**src/rtl/alu_reg_file.sv**
```systemverilog
// Operand register file feeding the ALU: two combinational read ports, one write port,
// registered ZF/OF flags and a clear sweep. Optional macro RF_BYPASS_EN adds write-to-read forwarding.
module alu_reg_file #(
  parameter int ADDR_W = 5,
  parameter int DATA_W = 32
) (
  input  logic              clk,
  input  logic              rst_n,
  input  logic              clr,
  input  logic [ADDR_W-1:0] raddr_a,
  input  logic [ADDR_W-1:0] raddr_b,
  output logic [DATA_W-1:0] rdata_a,
  output logic [DATA_W-1:0] rdata_b,
  input  logic              we,
  input  logic [ADDR_W-1:0] waddr,
  input  logic [DATA_W-1:0] wdata,
  input  logic              flag_we,
  input  logic              zf_in,
  input  logic              of_in,
  output logic              zf,
  output logic              of,
  output logic              busy,
  output logic              wr_drop
);

  localparam int DEPTH = 2 ** ADDR_W;
  localparam logic [ADDR_W:0] LAST_PTR = (ADDR_W + 1)'(DEPTH - 1);

  typedef enum logic {
    S_CLEAR,
    S_READY
  } state_t;

  state_t            state;
  logic [ADDR_W:0]   ptr;
  logic [DATA_W-1:0] mem [DEPTH];

  assign busy = (state == S_CLEAR);

  // Control FSM: sweep pointer, flags and the refused-write pulse.
  always_ff @(posedge clk or negedge rst_n) begin
    if (!rst_n) begin
      state   <= S_CLEAR;
      ptr     <= '0;
      zf      <= 1'b0;
      of      <= 1'b0;
      wr_drop <= 1'b0;
    end else begin
      // NOTE: sequential state uses non-blocking assignments so every flop samples pre-edge values.
      wr_drop <= (state == S_CLEAR) && (we || flag_we);
      if (state == S_CLEAR) begin
        if (ptr == LAST_PTR) begin
          state <= S_READY;
          ptr   <= '0;
        end else begin
          ptr <= ptr + 1'b1;
        end
      end else if (clr) begin
        state <= S_CLEAR;
        ptr   <= '0;
        zf    <= 1'b0;
        of    <= 1'b0;
      end else if (flag_we) begin
        zf <= zf_in;
        of <= of_in;
      end
    end
  end

  // NOTE: the array has no reset; the sweep zeroes it, which keeps it mappable to plain RAM.
  always_ff @(posedge clk) begin
    if (state == S_CLEAR) begin
      mem[ptr[ADDR_W-1:0]] <= '0;
    end else if (we && (waddr != '0)) begin
      mem[waddr] <= wdata;
    end
  end

  // NOTE: combinational outputs get a default first so no path can infer a latch.
  always_comb begin
    rdata_a = '0;
    rdata_b = '0;
    if (!busy) begin
      if (raddr_a != '0) rdata_a = mem[raddr_a];
      if (raddr_b != '0) rdata_b = mem[raddr_b];
`ifdef RF_BYPASS_EN
      if (we && (waddr != '0)) begin
        if (waddr == raddr_a) rdata_a = wdata;
        if (waddr == raddr_b) rdata_b = wdata;
      end
`endif
    end
  end

endmodule

```
**config.mk**
```make
export PLATFORM = asap7
export DESIGN_NAME = alu_reg_file
export DESIGN_NICKNAME = d
export VERILOG_FILES = /design/src/rtl/alu_reg_file.sv
export SDC_FILE = /design/constraint.sdc
export NUM_CORES = 1
export LEC_CHECK = 0
export ABC_CLOCK_PERIOD_IN_PS = 740
export BUFFER_PORTS_ARGS = -buffer_cell BUFx2_ASAP7_75t_R
export CORE_ASPECT_RATIO = 1.5
export CORE_MARGIN = 0.5
export CORE_UTILIZATION = 64
export CORNER = BC
export CTS_CLUSTER_DIAMETER = 50
export DETAILED_ROUTE_END_ITERATION = 7
export GPL_ROUTABILITY_DRIVEN = 0
export PLACE_DENSITY = 0.93
export SLEW_MARGIN = 15
export SYNTH_ARGS = -nofsm -noshare
export SYNTH_HDL_FRONTEND = slang
export SYNTH_SLANG_ARGS = --single-unit
```
**constraint.sdc**
```tcl
# times in ps, capacitances in fF
create_clock -name clk -period 740 [get_ports clk]
set_input_delay 148 -clock clk [delete_from_list [all_inputs] [get_ports clk]]
set_output_delay 148 -clock clk [all_outputs]
set_load 10 [all_outputs]
```
**asap7_excerpts/config.mk**
```make
# Some lines of asap7/config.mk
# A value set with ?= is a default, which the design's own settings replace.
export DONT_USE_CELLS          = *x1p*_ASAP7* *xp*_ASAP7*
export DONT_USE_CELLS          += SDF* ICG*
export PLACE_DENSITY ?= 0.60
export MIN_ROUTING_LAYER       ?= M2
export MIN_CLK_ROUTING_LAYER   ?= M4
export MAX_ROUTING_LAYER       ?= M7
```
**asap7_excerpts/tech.lef**
```lef
# Some lines of asap7/lef/asap7_tech_1x_201209.lef
LAYER M2
  TYPE ROUTING ;
  DIRECTION HORIZONTAL ;
  WIDTH 0.018 ;
  PITCH 0.045 0.036 ;
END M2
LAYER M3
  TYPE ROUTING ;
  DIRECTION VERTICAL ;
  PITCH 0.036 ;
  WIDTH 0.018 ;
END M3
LAYER M4
  TYPE ROUTING ;
  DIRECTION HORIZONTAL ;
  PITCH 0.048 ;
  WIDTH 0.024 ;
END M4
LAYER M5
  TYPE ROUTING ;
  DIRECTION VERTICAL ;
  PITCH 0.048 ;
  WIDTH 0.024 ;
END M5
LAYER M6
  TYPE ROUTING ;
  DIRECTION HORIZONTAL ;
  PITCH 0.064 ;
  WIDTH 0.032 ;
END M6
LAYER M7
  TYPE ROUTING ;
  DIRECTION VERTICAL ;
  PITCH 0.064 ;
  WIDTH 0.032 ;
  TYPE ROUTING ;
  DIRECTION VERTICAL ;
END M7
# Some lines of asap7/lef/asap7sc7p5t_28_R_1x_220121a.lef
SITE asap7sc7p5t
  CLASS CORE ;
  SIZE 0.054 BY 0.270 ;
END asap7sc7p5t
```
**asap7_excerpts/setRC.tcl**
```tcl
# Some lines of asap7/setRC.tcl
# Resistance in kohm and capacitance in fF, per um of wire. Final timing uses extracted values instead.
set_layer_rc -layer M2 -resistance 4.62311E-02 -capacitance 1.84542E-01
set_layer_rc -layer M3 -resistance 3.63251E-02 -capacitance 1.53955E-01
set_layer_rc -layer M4 -resistance 2.03083E-02 -capacitance 1.89434E-01
set_layer_rc -layer M5 -resistance 1.93005E-02 -capacitance 1.71593E-01
set_layer_rc -layer M6 -resistance 1.18619E-02 -capacitance 1.76146E-01
set_layer_rc -layer M7 -resistance 1.25311E-02 -capacitance 1.47030E-01
set_wire_rc -signal -resistance 3.23151E-02 -capacitance 1.73323E-01
set_wire_rc -clock -resistance 5.13971E-02 -capacitance 1.44549E-01
```
**asap7_excerpts/cells.lib**
```liberty
/* Parts of the Liberty data used for synthesis and timing (excerpt, values as in the source).
   Cells: for some kinds of gate, the type with the most total area after synthesis of the first
   run. Some cells of the worst setup path after synthesis of the first run are included. Some of
   that path's arcs have their delay table, with only the index points near the path's slews and
   loads. Of an arc's conditions, only those that set its delay on the path are kept. Further tables
   are examples, with their first few index points only. All files have the units and conditions of
   the first. Other cells, attributes and tables are omitted. */
/* asap7/lib/NLDM/asap7sc7p5t_INVBUF_RVT_FF_nldm_220122.lib.gz */
library (asap7sc7p5t_INVBUF_RVT_FF_nldm_211120) {
  delay_model : table_lookup;
  capacitive_load_unit (1,ff);
  leakage_power_unit : "1pW";
  time_unit : "1ps";
  voltage_unit : "1V";
  input_threshold_pct_fall : 50;
  input_threshold_pct_rise : 50;
  nom_temperature : 0;
  nom_voltage : 0.77;
  output_threshold_pct_fall : 50;
  output_threshold_pct_rise : 50;
  slew_lower_threshold_pct_fall : 10;
  slew_lower_threshold_pct_rise : 10;
  slew_upper_threshold_pct_fall : 90;
  slew_upper_threshold_pct_rise : 90;
  operating_conditions (PVT_0P77V_0C) {
    process : 1;
    temperature : 0;
    voltage : 0.77;
  }
  lu_table_template (delay_template_7x7_x1) {
    variable_1 : input_net_transition;
    variable_2 : total_output_net_capacitance;
  }
  cell (BUFx2_ASAP7_75t_R) {
    area : 0.0729;
    pin (Y) {
      direction : output;
      function : "A";
      max_capacitance : 92.16;
      timing () {
        related_pin : "A";
        timing_sense : positive_unate;
        timing_type : combinational;
        cell_fall (delay_template_7x7_x1) {
          index_1 ("5, 10, 20");
          index_2 ("1.44, 2.88, 5.76, 11.52, 23.04");
          values ( \
            "13.3951, 15.6055, 19.421, 26.363, 39.8217", \
            "15.033, 17.2451, 21.0313, 27.9712, 41.4448", \
            "18.1586, 20.3794, 24.1683, 31.066, 44.5322" \
          );
        }
      }
    }
    pin (A) {
      direction : input;
      capacitance : 0.577042;
    }
  }
  cell (BUFx3_ASAP7_75t_R) {
    area : 0.08748;
    pin (Y) {
      direction : output;
      function : "A";
      max_capacitance : 92.16;
      timing () {
        related_pin : "A";
        timing_sense : positive_unate;
        timing_type : combinational;
        cell_fall (delay_template_7x7_x1) {
          index_1 ("5, 10, 20");
          index_2 ("2.88, 5.76, 11.52");
          values ( \
            "13.7857, 16.5021, 21.2998", \
            "15.4008, 18.1104, 22.91", \
            "18.4813, 21.196, 26.0084" \
          );
        }
      }
    }
    pin (A) {
      direction : input;
      capacitance : 0.693513;
    }
  }
  cell (INVx1_ASAP7_75t_R) {
    area : 0.04374;
    pin (Y) {
      direction : output;
      function : "!A";
      max_capacitance : 46.08;
      timing () {
        related_pin : "A";
        timing_sense : negative_unate;
        timing_type : combinational;
        cell_rise (delay_template_7x7_x1) {
          index_1 ("5, 10, 20");
          index_2 ("0.72, 1.44, 2.88");
          values ( \
            "5.14806, 7.10554, 10.9386", \
            "6.61307, 8.77241, 12.5882", \
            "8.68634, 11.5546, 16.0743" \
          );
        }
      }
    }
    pin (A) {
      direction : input;
      capacitance : 0.683716;
    }
  }
}
/* asap7/lib/NLDM/asap7sc7p5t_OA_RVT_FF_nldm_211120.lib.gz */
library (asap7sc7p5t_OA_RVT_FF_nldm_211120) {
  lu_table_template (delay_template_7x7_x1) {
    variable_1 : input_net_transition;
    variable_2 : total_output_net_capacitance;
  }
  cell (OA211x2_ASAP7_75t_R) {
    area : 0.11664;
    leakage_power () {
      value : 109.87;
    }
    pin (Y) {
      direction : output;
      function : "(A1 * B * C) + (A2 * B * C)";
      max_capacitance : 92.16;
      timing () {
        related_pin : "B";
        timing_sense : positive_unate;
        timing_type : combinational;
        when : "(A1 * !A2 * C)";
        cell_rise (delay_template_7x7_x1) {
          index_1 ("10, 20");
          index_2 ("1.44, 2.88");
          values ( \
            "21.0047, 23.8775", \
            "23.1398, 26.0131" \
          );
        }
      }
    }
    pin (A1) {
      direction : input;
      capacitance : 0.541166;
    }
    pin (A2) {
      direction : input;
      capacitance : 0.570419;
    }
    pin (B) {
      direction : input;
      capacitance : 0.437017;
    }
    pin (C) {
      direction : input;
      capacitance : 0.447261;
    }
  }
  cell (OAI21x1_ASAP7_75t_R) {
    area : 0.11664;
    pin (Y) {
      direction : output;
      function : "(!A1 * !A2) + (!B)";
      max_capacitance : 46.08;
      timing () {
        related_pin : "A2";
        timing_sense : negative_unate;
        timing_type : combinational;
        cell_fall (delay_template_7x7_x1) {
          index_1 ("5, 10");
          index_2 ("0.72, 1.44");
          values ( \
            "6.1407, 7.62529", \
            "7.03989, 8.62288" \
          );
        }
      }
    }
    pin (A1) {
      direction : input;
      capacitance : 1.23921;
    }
    pin (A2) {
      direction : input;
      capacitance : 1.07892;
    }
    pin (B) {
      direction : input;
      capacitance : 1.37889;
    }
  }
}
/* asap7/lib/NLDM/asap7sc7p5t_SIMPLE_RVT_FF_nldm_211120.lib.gz */
library (asap7sc7p5t_SIMPLE_RVT_FF_nldm_250407) {
  lu_table_template (delay_template_7x7) {
    variable_1 : input_net_transition;
    variable_2 : total_output_net_capacitance;
  }
  power_lut_template (power_template_7x7) {
    variable_1 : input_transition_time;
    variable_2 : total_output_net_capacitance;
  }
  cell (AND4x1_ASAP7_75t_R) {
    area : 0.10206;
    pin (Y) {
      direction : output;
      function : "(A * B * C * D)";
      max_capacitance : 46.08;
      timing () {
        related_pin : "C";
        timing_sense : positive_unate;
        timing_type : combinational;
        cell_rise (delay_template_7x7) {
          index_1 ("5, 10");
          index_2 ("2.88, 5.76, 11.52");
          values ( \
            "28.9572, 37.3467, 52.886", \
            "29.7015, 38.0986, 53.6316" \
          );
        }
      }
    }
    pin (A) {
      direction : input;
      capacitance : 0.65759;
    }
    pin (B) {
      direction : input;
      capacitance : 0.613859;
    }
    pin (C) {
      direction : input;
      capacitance : 0.612111;
    }
    pin (D) {
      direction : input;
      capacitance : 0.630056;
    }
  }
  cell (NAND2x1_ASAP7_75t_R) {
    area : 0.08748;
    cell_leakage_power : 73.0228;
    leakage_power () {
      value : 73.0228;
    }
    pin (Y) {
      direction : output;
      function : "(!A) + (!B)";
      max_capacitance : 46.08;
      timing () {
        related_pin : "B";
        timing_sense : negative_unate;
        timing_type : combinational;
        cell_rise (delay_template_7x7) {
          index_1 ("10, 20, 40");
          index_2 ("0.72, 1.44");
          values ( \
            "7.80387, 9.91639", \
            "10.0462, 12.84", \
            "13.3297, 16.99" \
          );
        }
      }
      internal_power () {
        related_pin : "B";
        rise_power (power_template_7x7) {
          index_1 ("5, 10, 20");
          index_2 ("0.72, 1.44");
          values ( \
            "0.258992, 0.283162", \
            "0.236216, 0.257186", \
            "0.228164, 0.240709" \
          );
        }
      }
    }
    pin (A) {
      direction : input;
      capacitance : 1.07898;
    }
    pin (B) {
      direction : input;
      capacitance : 1.08055;
    }
  }
}
/* asap7/lib/NLDM/asap7sc7p5t_SEQ_RVT_FF_nldm_220123.lib */
library (asap7sc7p5t_SEQ_RVT_FF_nldm_220123) {
  power_lut_template (passive_power_template_7x1) {
    variable_1 : input_transition_time;
  }
  cell (DFFHQNx1_ASAP7_75t_R) {
    area : 0.2916;
    leakage_power () {
      value : 150.698;
    }
    pin (QN) {
      direction : output;
      function : "IQN";
      max_capacitance : 46.08;
    }
    pin (CLK) {
      direction : input;
      capacitance : 0.52201;
      internal_power () {
        when : "(!D * !QN)";
        fall_power (passive_power_template_7x1) {
          index_1 ("5, 10, 20");
          values ( \
            "0.729938, 0.724046, 0.718802" \
          );
        }
      }
    }
    pin (D) {
      direction : input;
      capacitance : 0.62135;
    }
    ff (IQN,IQNN) {
      clocked_on : "CLK";
      next_state : "!D";
    }
  }
}
```
# After elaboration in Yosys (flattened, before gate mapping)
# Memory sizes are Yosys's and may differ from the RTL's.
# Index checks and enable logic that the tools add are counted.
[word_totals] regBits=10 output_inout_bits=68 ram_bits=1024 mem_count=1
[mem_list] name="mem" depth=32 word_bits=32 rd=2 rd_ports_with_merged_regs=0 wr=1 line="36" text="logic [DATA_W-1:0] mem [DEPTH];"
[op_classes] reduce_logical=9 bitwise_logic=1 n_eq_ne=2 n_mux=21 add_sub_neg=1
[ops] cell="$mux W32" n=5
[ops] cell="$reduce_or A32 Y1" n=1
[ops] cell="$mux W6" n=3
[ops] cell="$reduce_bool A5 Y1" n=3
[ops] cell="$mux W1" n=12
[ops] cell="$add A6 B1 Y6 const B" n=1
[ops] cell="$eq A6 B5 Y1 const B" n=1
[ops] cell="$mux W5" n=1
[ops] cell="$logic_and A1 B1 Y1" n=2
[ops] cell="$ne A2 B2 Y1 const B" n=1
[ops] cell="$reduce_and A2 Y1" n=1
[ops] cell="$reduce_bool A2 Y1" n=1
[ops] cell="$logic_or A1 B1 Y1" n=1
[ops] cell="$not A1 Y1" n=1

# Logic depth before layout (Yosys ltp)
# Gate-level depths: netlist of the first run.
[depth] depth_word=7 depth_mapped=11

# Least setup slack after synthesis of the first run
# Ideal clock, no wire load.
[synth_timing] path_kind="input-to-output" from="input port raddr_a[1]" to="output port rdata_a[13]" cell_stages=10 n_path_buf=4 required_time_ps=592.0 arrival_ps=354.8 slack_ps=237.2 cell_sequence="BUFx2 BUFx3 BUFx2 BUFx2 NAND2x1 OA211x2 OAI21x1 OA211x2 INVx1 AND4x1"
[synth_via] elab_chain_cells=3 word_cells_on_any_way=4 classes_between="2 x mux; 1 x reduce/logical; 1 x memory"
[synth_rtl] element="from (decl)" line="10" text="input logic [ADDR_W-1:0] raddr_a,"
[synth_rtl] element="$mem_v2 Z32 W32 or $reduce_bool A5 Y1 (tied branches)"
[synth_rtl] element="$mux W32 (*)" line="84" text="if (raddr_a != '0) rdata_a = mem[raddr_a];"
[synth_rtl] element="$mux W32 (*)" line="83" text="if (!busy) begin"
[synth_rtl] element="to (decl)" line="12" text="output logic [DATA_W-1:0] rdata_a,"
# Every way passes the cells marked *; elsewhere a longest branch is shown, timed or not.

# Worst setup path after layout of the first run
[layout_timing] from="input port raddr_a[2]" to="output port rdata_a[30]"
# The elaborated chain is that of the path after synthesis.

# Cells and area after synthesis of the first run, for the excerpt's cell types
[synth_cell_usage] lib_cell="DFFHQNx1" n=1024 total_area_um2=298.598
[synth_cell_usage] lib_cell="NAND2x1" n=1465 total_area_um2=128.158
[synth_cell_usage] lib_cell="OA211x2" n=927 total_area_um2=108.125
[synth_cell_usage] lib_cell="BUFx2" n=646 total_area_um2=47.093
[synth_cell_usage] lib_cell="INVx1" n=562 total_area_um2=24.582
[synth_cell_usage] lib_cell="BUFx3" n=91 total_area_um2=7.961
[synth_cell_usage] lib_cell="OAI21x1" n=22 total_area_um2=2.566
[synth_cell_usage] lib_cell="AND4x1" n=13 total_area_um2=1.327
[synth_cell_usage] lib_cell="other types (31)" n=2680 total_area_um2=257.760
[synth_cell_usage] lib_cell="total" n=7430 total_area_um2=876.171

# Slew, load and delay along the worst setup path after synthesis of the first run
# Ideal clock, no wire load.
[synth_launch] path_kind="input-to-output" port_arrival_ps=148.0
[synth_path_arcs] lib_cell="BUFx2" arc="A -> Y" edges="fall -> fall" in_slew_ps=0.0 fanout=8 load_fF=4.73 arc_delay_ps=16.4 t_out_ps=164.4
[synth_path_arcs] lib_cell="BUFx3" arc="A -> Y" edges="fall -> fall" in_slew_ps=14.8 fanout=10 load_fF=6.39 arc_delay_ps=20.1 t_out_ps=184.6
[synth_path_arcs] lib_cell="BUFx2" arc="A -> Y" edges="fall -> fall" in_slew_ps=13.9 fanout=10 load_fF=5.74 arc_delay_ps=22.2 t_out_ps=206.8
[synth_path_arcs] lib_cell="BUFx2" arc="A -> Y" edges="fall -> fall" in_slew_ps=17.3 fanout=10 load_fF=10.81 arc_delay_ps=29.4 t_out_ps=236.2
[synth_path_arcs] lib_cell="NAND2x1" arc="B -> Y" edges="fall -> rise" in_slew_ps=29.5 fanout=1 load_fF=0.44 arc_delay_ps=10.3 t_out_ps=246.5
[synth_path_arcs] lib_cell="OA211x2" arc="B -> Y" edges="rise -> rise" in_slew_ps=12.5 fanout=1 load_fF=1.08 arc_delay_ps=20.8 t_out_ps=267.3
[synth_path_arcs] lib_cell="OAI21x1" arc="A2 -> Y" edges="rise -> fall" in_slew_ps=9.2 fanout=1 load_fF=0.43 arc_delay_ps=6.3 t_out_ps=273.6
[synth_path_arcs] lib_cell="OA211x2" arc="B -> Y" edges="fall -> fall" in_slew_ps=11.3 fanout=1 load_fF=0.68 arc_delay_ps=26.1 t_out_ps=299.6
[synth_path_arcs] lib_cell="INVx1" arc="A -> Y" edges="fall -> rise" in_slew_ps=9.3 fanout=1 load_fF=0.61 arc_delay_ps=6.1 t_out_ps=305.7
[synth_path_arcs] lib_cell="AND4x1" arc="C -> Y" edges="rise -> rise" in_slew_ps=6.8 fanout=1 load_fF=10.00 arc_delay_ps=49.1 t_out_ps=354.8
[synth_capture] arrival_ps=354.8 required_time_ps=592.0 slack_ps=237.2

==> results of run 1 <==
## worst reg2reg max path, delay by kind of cell, from the launching register on
family,cells,stage delay (ps)
buffers and inverters,3,167
and+or+nand+nor,2,137
AOI/OAI and AO/OA,2,134
DFF,1,83
## area by class of cell
cell class | count | area [um^2]
clock inverters | 9 | 0.787
tie cells | 10 | 0.437
well taps | 418 | 12.2
multi-input cells | 5047 | 487
inverters | 563 | 24.7
clock buffers | 76 | 24.8
flip-flops and latches | 1034 | 302
repair buffers | 276 | 25.5
fillers | 6453 | 481
## cells by family after synthesis
group,after synthesis,share of synthesized area
compound gates,2421,0.292
buf+inv,1348,0.0989
flops,1034,0.345
other cells,1,0.0000499
simple gates,2626,0.264
## power by group through the flow
| stage | sequential, uW | clock, uW | combinational [uW] |
|---|---|---|---|
| finish | 4110 | 1750 | 3450 |
| global route | 4150 | 1780 | 3520 |
| CTS | 4110 | 1720 | 3370 |
| detailed placement | 4180 | 0 | 3350 |
| global placement | 4160 | 0 | 3300 |
| floorplan | 4110 | 0 | 3100 |
## state kept, by name (all words and copies together), names as in the netlist
signal / cells
wr_drop: 1
state: 1
zf: 1
of: 1
mem: 1024
ptr: 6
## Yosys cell counts
cell	number
NAND2x1	1465
INVx2	1
AOI211x1	5
OA21x2	615
NAND2x2	7
BUFx12f	6
AO33x2	5
DFFHQNx1	1024
OA33x2	69
OR5x1	2
AND3x1	504
NOR2x1	130
TIEHIx1	1
BUFx3	91
BUFx2	646
BUFx10	1
BUFx6f	13
AO221x1	14
OR3x1	301
AND5x1	6
INVx1	562
AOI21x1	19
AND4x1	13
AO22x1	4
BUFx4f	28
AND2x2	124
NAND3x1	1
OR2x2	58
AOI221x1	2
AND3x2	1
OAI22x1	10
AO21x1	690
AO32x1	7
AO21x2	32
OA211x2	927
OAI21x1	22
OR4x1	13
AND2x4	1
DFFASRHQNx1	10
## per-stage QoR
step | hold WS, ps | utilization
floorplan | 35.3 | -
global placement | 36.3 | 0.628
detailed placement | 37.0 | 0.628
CTS | 37.4 | 0.646
global route | 38.1 | 0.646
finish | 37.1 | 0.646
## worst max path at each step
stage,cells past startpoint,slack (ps),from,endpoint
global route,9,83,raddr_a[2],rdata_a[30]
detailed placement,9,100,raddr_a[2],rdata_a[30]
global placement,9,112,raddr_a[2],rdata_a[30]
finish,9,73,raddr_a[2],rdata_a[30]
CTS,9,100,raddr_a[2],rdata_a[30]
floorplan,10,237,raddr_a[1],rdata_a[13]
## metal layers
metal  vias to the layer above  global-route usage
M7                           -             0.00447
M6                          17             0.00263
M5                          33              0.0685
M4                        1132              0.0647
M3                        8480               0.430
M2                       37000               0.411
M1                       24600                   -
==> results.md, run 1 <==
- Worst-Margin Slew: 276 ps
- Uppermost routed layer: M7
- CTS HTree Levels: 2
- Setup CP Type: input pin to output pin
- Skew final: 7.85 ps
- Fmax: 1500 MHz
- Routed M4 length: 5.09 mm
- Drt first pass iters: 6
- CP Launch Type: input pin
- Largest net degree at the start of global routing: 105
- Clock power frac: 0.188
- Power Total: 9310 uW
- GR Overflow Total: 0
- Crit path max fanout: 33
- Sink Count: 1034
- Starting Density: 0.645
- Worst path most repeated cell: BUFx3
- Yosys warns: 1
- Post-synth cell types: 39
- Post-DP HPWL: 14.9 mm
- P per Cell Area: 10600 nW/um^2
- Post-DR vias/cell: 9.59
- CP arrival: 519 ps
- Post-synth top area share: 0.341
- Critical path endpoint category: output pin
- # diodes: 0
- Max rail drop VDD: 0.00409 V
- Psw: 3160 uW
- R2R depth: 7
- First-pass GRT wire length: 36.0 mm
- Pre-CTS setup slack: 99.7 ps
- Post-Syn Area: 876 um^2
- Max stage delay on crit path: 71 ps
- Sequential cell fraction of total power: 0.442
- Crit path max-delay family: buffers and inverters
- Worst endpoint required time: 592 ps
- Synthesis-to-layout area growth: 0.221%
- Final hold vios: 0
- Setup slack after layout: 72.9 ps
- Post-layout instance area: 878 um^2
- Total negative slack: 0 ps
- Hold Crit Depth: 1
- Post-CTS setup buffer count: 0
- Largest area contributor in the netlist: DFFHQNx1
- Drc violations: 0
- Most frequent cells in the layout: NAND2x1 (1465), DFFHQNx1 (1024), OA211x2 (927), AO21x1 (684), OA21x2 (615)
- Die height: 46.3 um
- Final Routed Wirelength: 25.2 mm
- Total CTS buffers: 47
- M2 WL: 6.04 mm
- Slew margin rel.: 0.139
- R2R setup slack: 209 ps
- Post-CTS Hold Buffers: 0
- GRT Resource Usage Total: 0.201
- Post-synthesis sequential area ratio: 0.345
- Violation count after the first detailed-route iteration: 2591
- Hold path endpoint: ptr[5]$_DFFE_PN0P_
- WL per Instance: 3.39 um
- M3 WL: 12.5 mm
- Via total after detailed routing: 71300
- Routed Antenna Nets: 0
- Placed insts: 7348
- Clk Latency, worst-skew pair: 74 ps
- Buf+Inv Stages, Crit Path: 5
- Top cells by area, synth: DFFHQNx1 (34%), NAND2x1 (15%), OA211x2 (12%)
- TritonCTS clock tree: built
- Clock root cell: BUFx16f
- Via count of the first global-routing pass: 62000
- Cts repair resizes: 0
- Final period util: 0.902
- Ports: 122
- Internal power: 6150 uW
- RSZ-0062 raised after global routing: no
- Ratio of cells with drive above 1 in the final layout: 0.317
- Final Setup Violations: 0
- Max-slew violations: 0
- Final Net Count: 7033
- Synth Instances: 7430
- Syn Area/Cell: 0.118 um^2
- Sw Ratio: 0.340
- Max-cap check violation count: 0
- Row cnt: 167
- Minimum clock period: 667 ps
- Combinational power share: 0.370
- #FFs+latches synth: 1034
- Post-Layout Cell Count: 7433
- CTS clock-pin slew for the worst setup and hold paths: 14 ps
- Most common cell after layout, fill and taps aside: NAND2x1
- Critical-path top delay cell: INVx2
- DIE AREA: 1450 um^2
- Reg2reg start: state$_DFF_PN0_
- Pleak: 0.594 uW
- Clock buffer depth: 3
- CORE AREA: 1360 um^2
- Status: completed
- Hold path startpoint: ptr[5]$_DFFE_PN0P_
- PortBufs: 121
- Die width: 31.2 um
- Worst min path class: register to register
- CP Cell Sequence: BUFx3 > INVx2 > BUFx3 > BUFx3 > OA211x2 > OR3x1 > AO33x2 > OA21x2 > BUFx2
- Area post-placement: 853 um^2
- FF-to-FF End: mem[17][30]$_DFFE_PP_
Note: power is estimated with default switching activity, not from simulation.
==> run 2, diff against run 1 <==
RECOVER_POWER = 100   (was unset)
==> run 2 against run 1 <==
The flow now finishes with violations (max-capacitance violations, max-slew violations). Non-clock buffer count is the same. Core utilization decreased by 0.17 points. Clock skew rose by 0.54 ps. Maximum frequency decreased by 5.7%. Sequential share of layout area up 0.089 points. Count of clock-buffer cells in the layout stayed put. Final cell count unchanged. First-iteration DRC count fell by 6.4%. Global-route usage unchanged. Combinational power hardly changed. Critical endpoint unchanged.
==> results.md, run 2 (synthesis results as in run 1) <==
- Post-DR vias/cell: 9.52 (-0.71%)
- Crit path max fanout: 33 (unchanged)
- Total CTS buffers: 47 (unchanged)
- Max-cap check violation count: 6 (+6)
- Max-slew violations: 261 (+261)
- Failing checks: max-capacitance violations, max-slew violations
- Clock buffer depth: 3 (unchanged)
- CTS HTree Levels: 2 (unchanged)
- Final period util: 0.956 (+0.0546)
- Critical path endpoint category: output pin
- # fillers: 6496 (+0.67%)
- Largest net degree at the start of global routing: 105 (unchanged)
- Pleak: 0.589 uW (-0.85%)
- Post-CTS setup buffer count: 0 (unchanged)
- Worst path most repeated cell: BUFx2
- Worst hold margin: 37.0 ps (-0.119 ps)
- CTS clock-pin slew for the worst setup and hold paths: 15 ps (about the same)
- Buf+Inv Stages, Crit Path: 5 (unchanged)
- Max stage delay on crit path: 75 ps (+4 ps)
- Starting Density: 0.645 (unchanged)
- Largest reg by FF count: mem
- Routed Antenna Nets: 0 (unchanged)
- Largest regs: mem: 1024 flops, ptr: 6 flops
- Total negative slack: 0 ps (unchanged)
- First-pass GRT wire length: 36.0 mm (unchanged)
- Hold path endpoint: ptr[5]$_DFFE_PN0P_
- Status: finished with violations
- Ports: 122 (unchanged)
- PortBufs: 121 (unchanged)
- Area of the multi-input gates: 487 um^2 (-0.11%)
- Violation count after the first detailed-route iteration: 2426 (-6.4%)
- Drc violations: 0 (unchanged)
- Most frequent cells in the layout: NAND2x1 (1470), DFFHQNx1 (1024), OA211x2 (927), AO21x1 (686), OA21x2 (615)
- Minimum clock period: 708 ps (+40.4 ps)
- # diodes: 0 (unchanged)
- Synthesis-to-layout area growth: -0.0383%
- Hold Crit Depth: 1 (unchanged)
- R2R setup slack: 72 ps (-137 ps)
- DIE AREA: 1450 um^2 (unchanged)
- Via count of the first global-routing pass: 62000 (unchanged)
- Cts repair resizes: 0 (unchanged)
- P per Cell Area: 10600 nW/um^2 (+0.22%)
- Clock root cell: BUFx16f
- Final Routed Wirelength: 25.2 mm (-0.14%)
- GR Overflow Total: 0 (unchanged)
- RSZ-0062 raised after global routing: no
- Via total after detailed routing: 70800 (-0.71%)
- Final Net Count: 7033 (unchanged)
- Post-DP HPWL: 14.9 mm (unchanged)
- GRT Resource Usage Total: 0.201 (unchanged)
- CP Cell Sequence: BUFx2 > INVx2 > BUFx2 > BUFx2 > OA211x2 > OR3x1 > AO33x2 > OA21x2 > BUFx2
- Most common cell after layout, fill and taps aside: NAND2x1
- Final Setup Violations: 0 (unchanged)
- Reg2reg start: state$_DFF_PN0_
- Pre-CTS setup slack: 99.7 ps (unchanged)
- Setup slack after layout: 32.5 ps (-40.4 ps)
- CP Launch Type: input pin
- TritonCTS clock tree: built
- Die width: 31.2 um (unchanged)
- WL per Instance: 3.39 um (-0.14%)
- FF-to-FF End: mem[25][3]$_DFFE_PP_
- Critical-path top delay cell: INVx2
- Crit path max-delay family: buffers and inverters
- R2R depth: 6 (-1)
- CORE AREA: 1360 um^2 (unchanged)
- Drt first pass iters: 5 (-1)
- Max rail drop VDD: 0.00397 V (-2.9%)
- Worst min path class: register to register
- Fmax: 1410 MHz (-5.7%)
- Post-CTS Hold Buffers: 0 (unchanged)
- Sink Count: 1034 (unchanged)
- Worst-Margin Slew: 372 ps (+96.3 ps)
- Clk Latency, worst-skew pair: 75 ps (about the same)
- Final hold vios: 0 (unchanged)
- Die height: 46.3 um (unchanged)
- Max reg flops: 1024 (unchanged)
- Hold path startpoint: ptr[5]$_DFFE_PN0P_
- Sequential cell area: 302 um^2 (unchanged)
- Slew margin rel.: -0.162 (-0.301)
- Worst endpoint required time: 592 ps (about the same)
- Row cnt: 167 (unchanged)
- Skew final: 8.40 ps (+0.543 ps)
- Ratio of cells with drive above 1 in the final layout: 0.314 (-0.00285)
- CP arrival: 560 ps (+40 ps)
- Setup CP Type: input pin to output pin
[run 2: worst max path at each step]
stage                     startpoint           to  slack [ps]  depth (start not counted)
after floorplan           raddr_a[1]  rdata_a[13]         237                         10
after global placement    raddr_a[2]  rdata_a[30]         112                          9
after detailed placement  raddr_a[2]  rdata_a[30]         100                          9
after CTS                 raddr_a[2]  rdata_a[30]         100                          9
after global routing      raddr_a[2]  rdata_a[30]          42                          9
final                     raddr_a[2]  rdata_a[30]          32                          9
[run 2: power breakdown]
group	switching [uW]	internal [uW]	total [uW]
logic	1620	1820	3450
clock network	757	991	1750
registers	771	3340	4110
total	3150	6160	9310
[run 2: per-stage QoR]
stage | total power (uW) | area [um^2] | std cells | util
after floorplan | 7200 | 877 | 7439 | -
after global placement | 7470 | 853 | 7348 | 0.628
after detailed placement | 7530 | 853 | 7348 | 0.628
after CTS | 9210 | 878 | 7433 | 0.646
after global routing | 9450 | 876 | 7433 | 0.645
final | 9310 | 876 | 7433 | 0.645
[run 2: final cells by class]
class	instances	area share
Clock inverter	9	0.000899
Tap cell	418	0.0139
Tie cell	10	0.000499
Inverter	563	0.0282
Sequential cell	1034	0.345
Multi-Input combinational cell	5047	0.556
Timing Repair Buffer	276	0.0272
Clock buffer	76	0.0283
[run 2: per-layer routing]
layer | routed length [um] | vias up | track usage
M1 | - | 24600 | -
M2 | 6060 | 36900 | 0.411
M3 | 12600 | 8202 | 0.430
M4 | 5050 | 1074 | 0.0647
M5 | 1390 | 45 | 0.0685
M6 | 60 | 19 | 0.00263
M7 | 65 | - | 0.00447
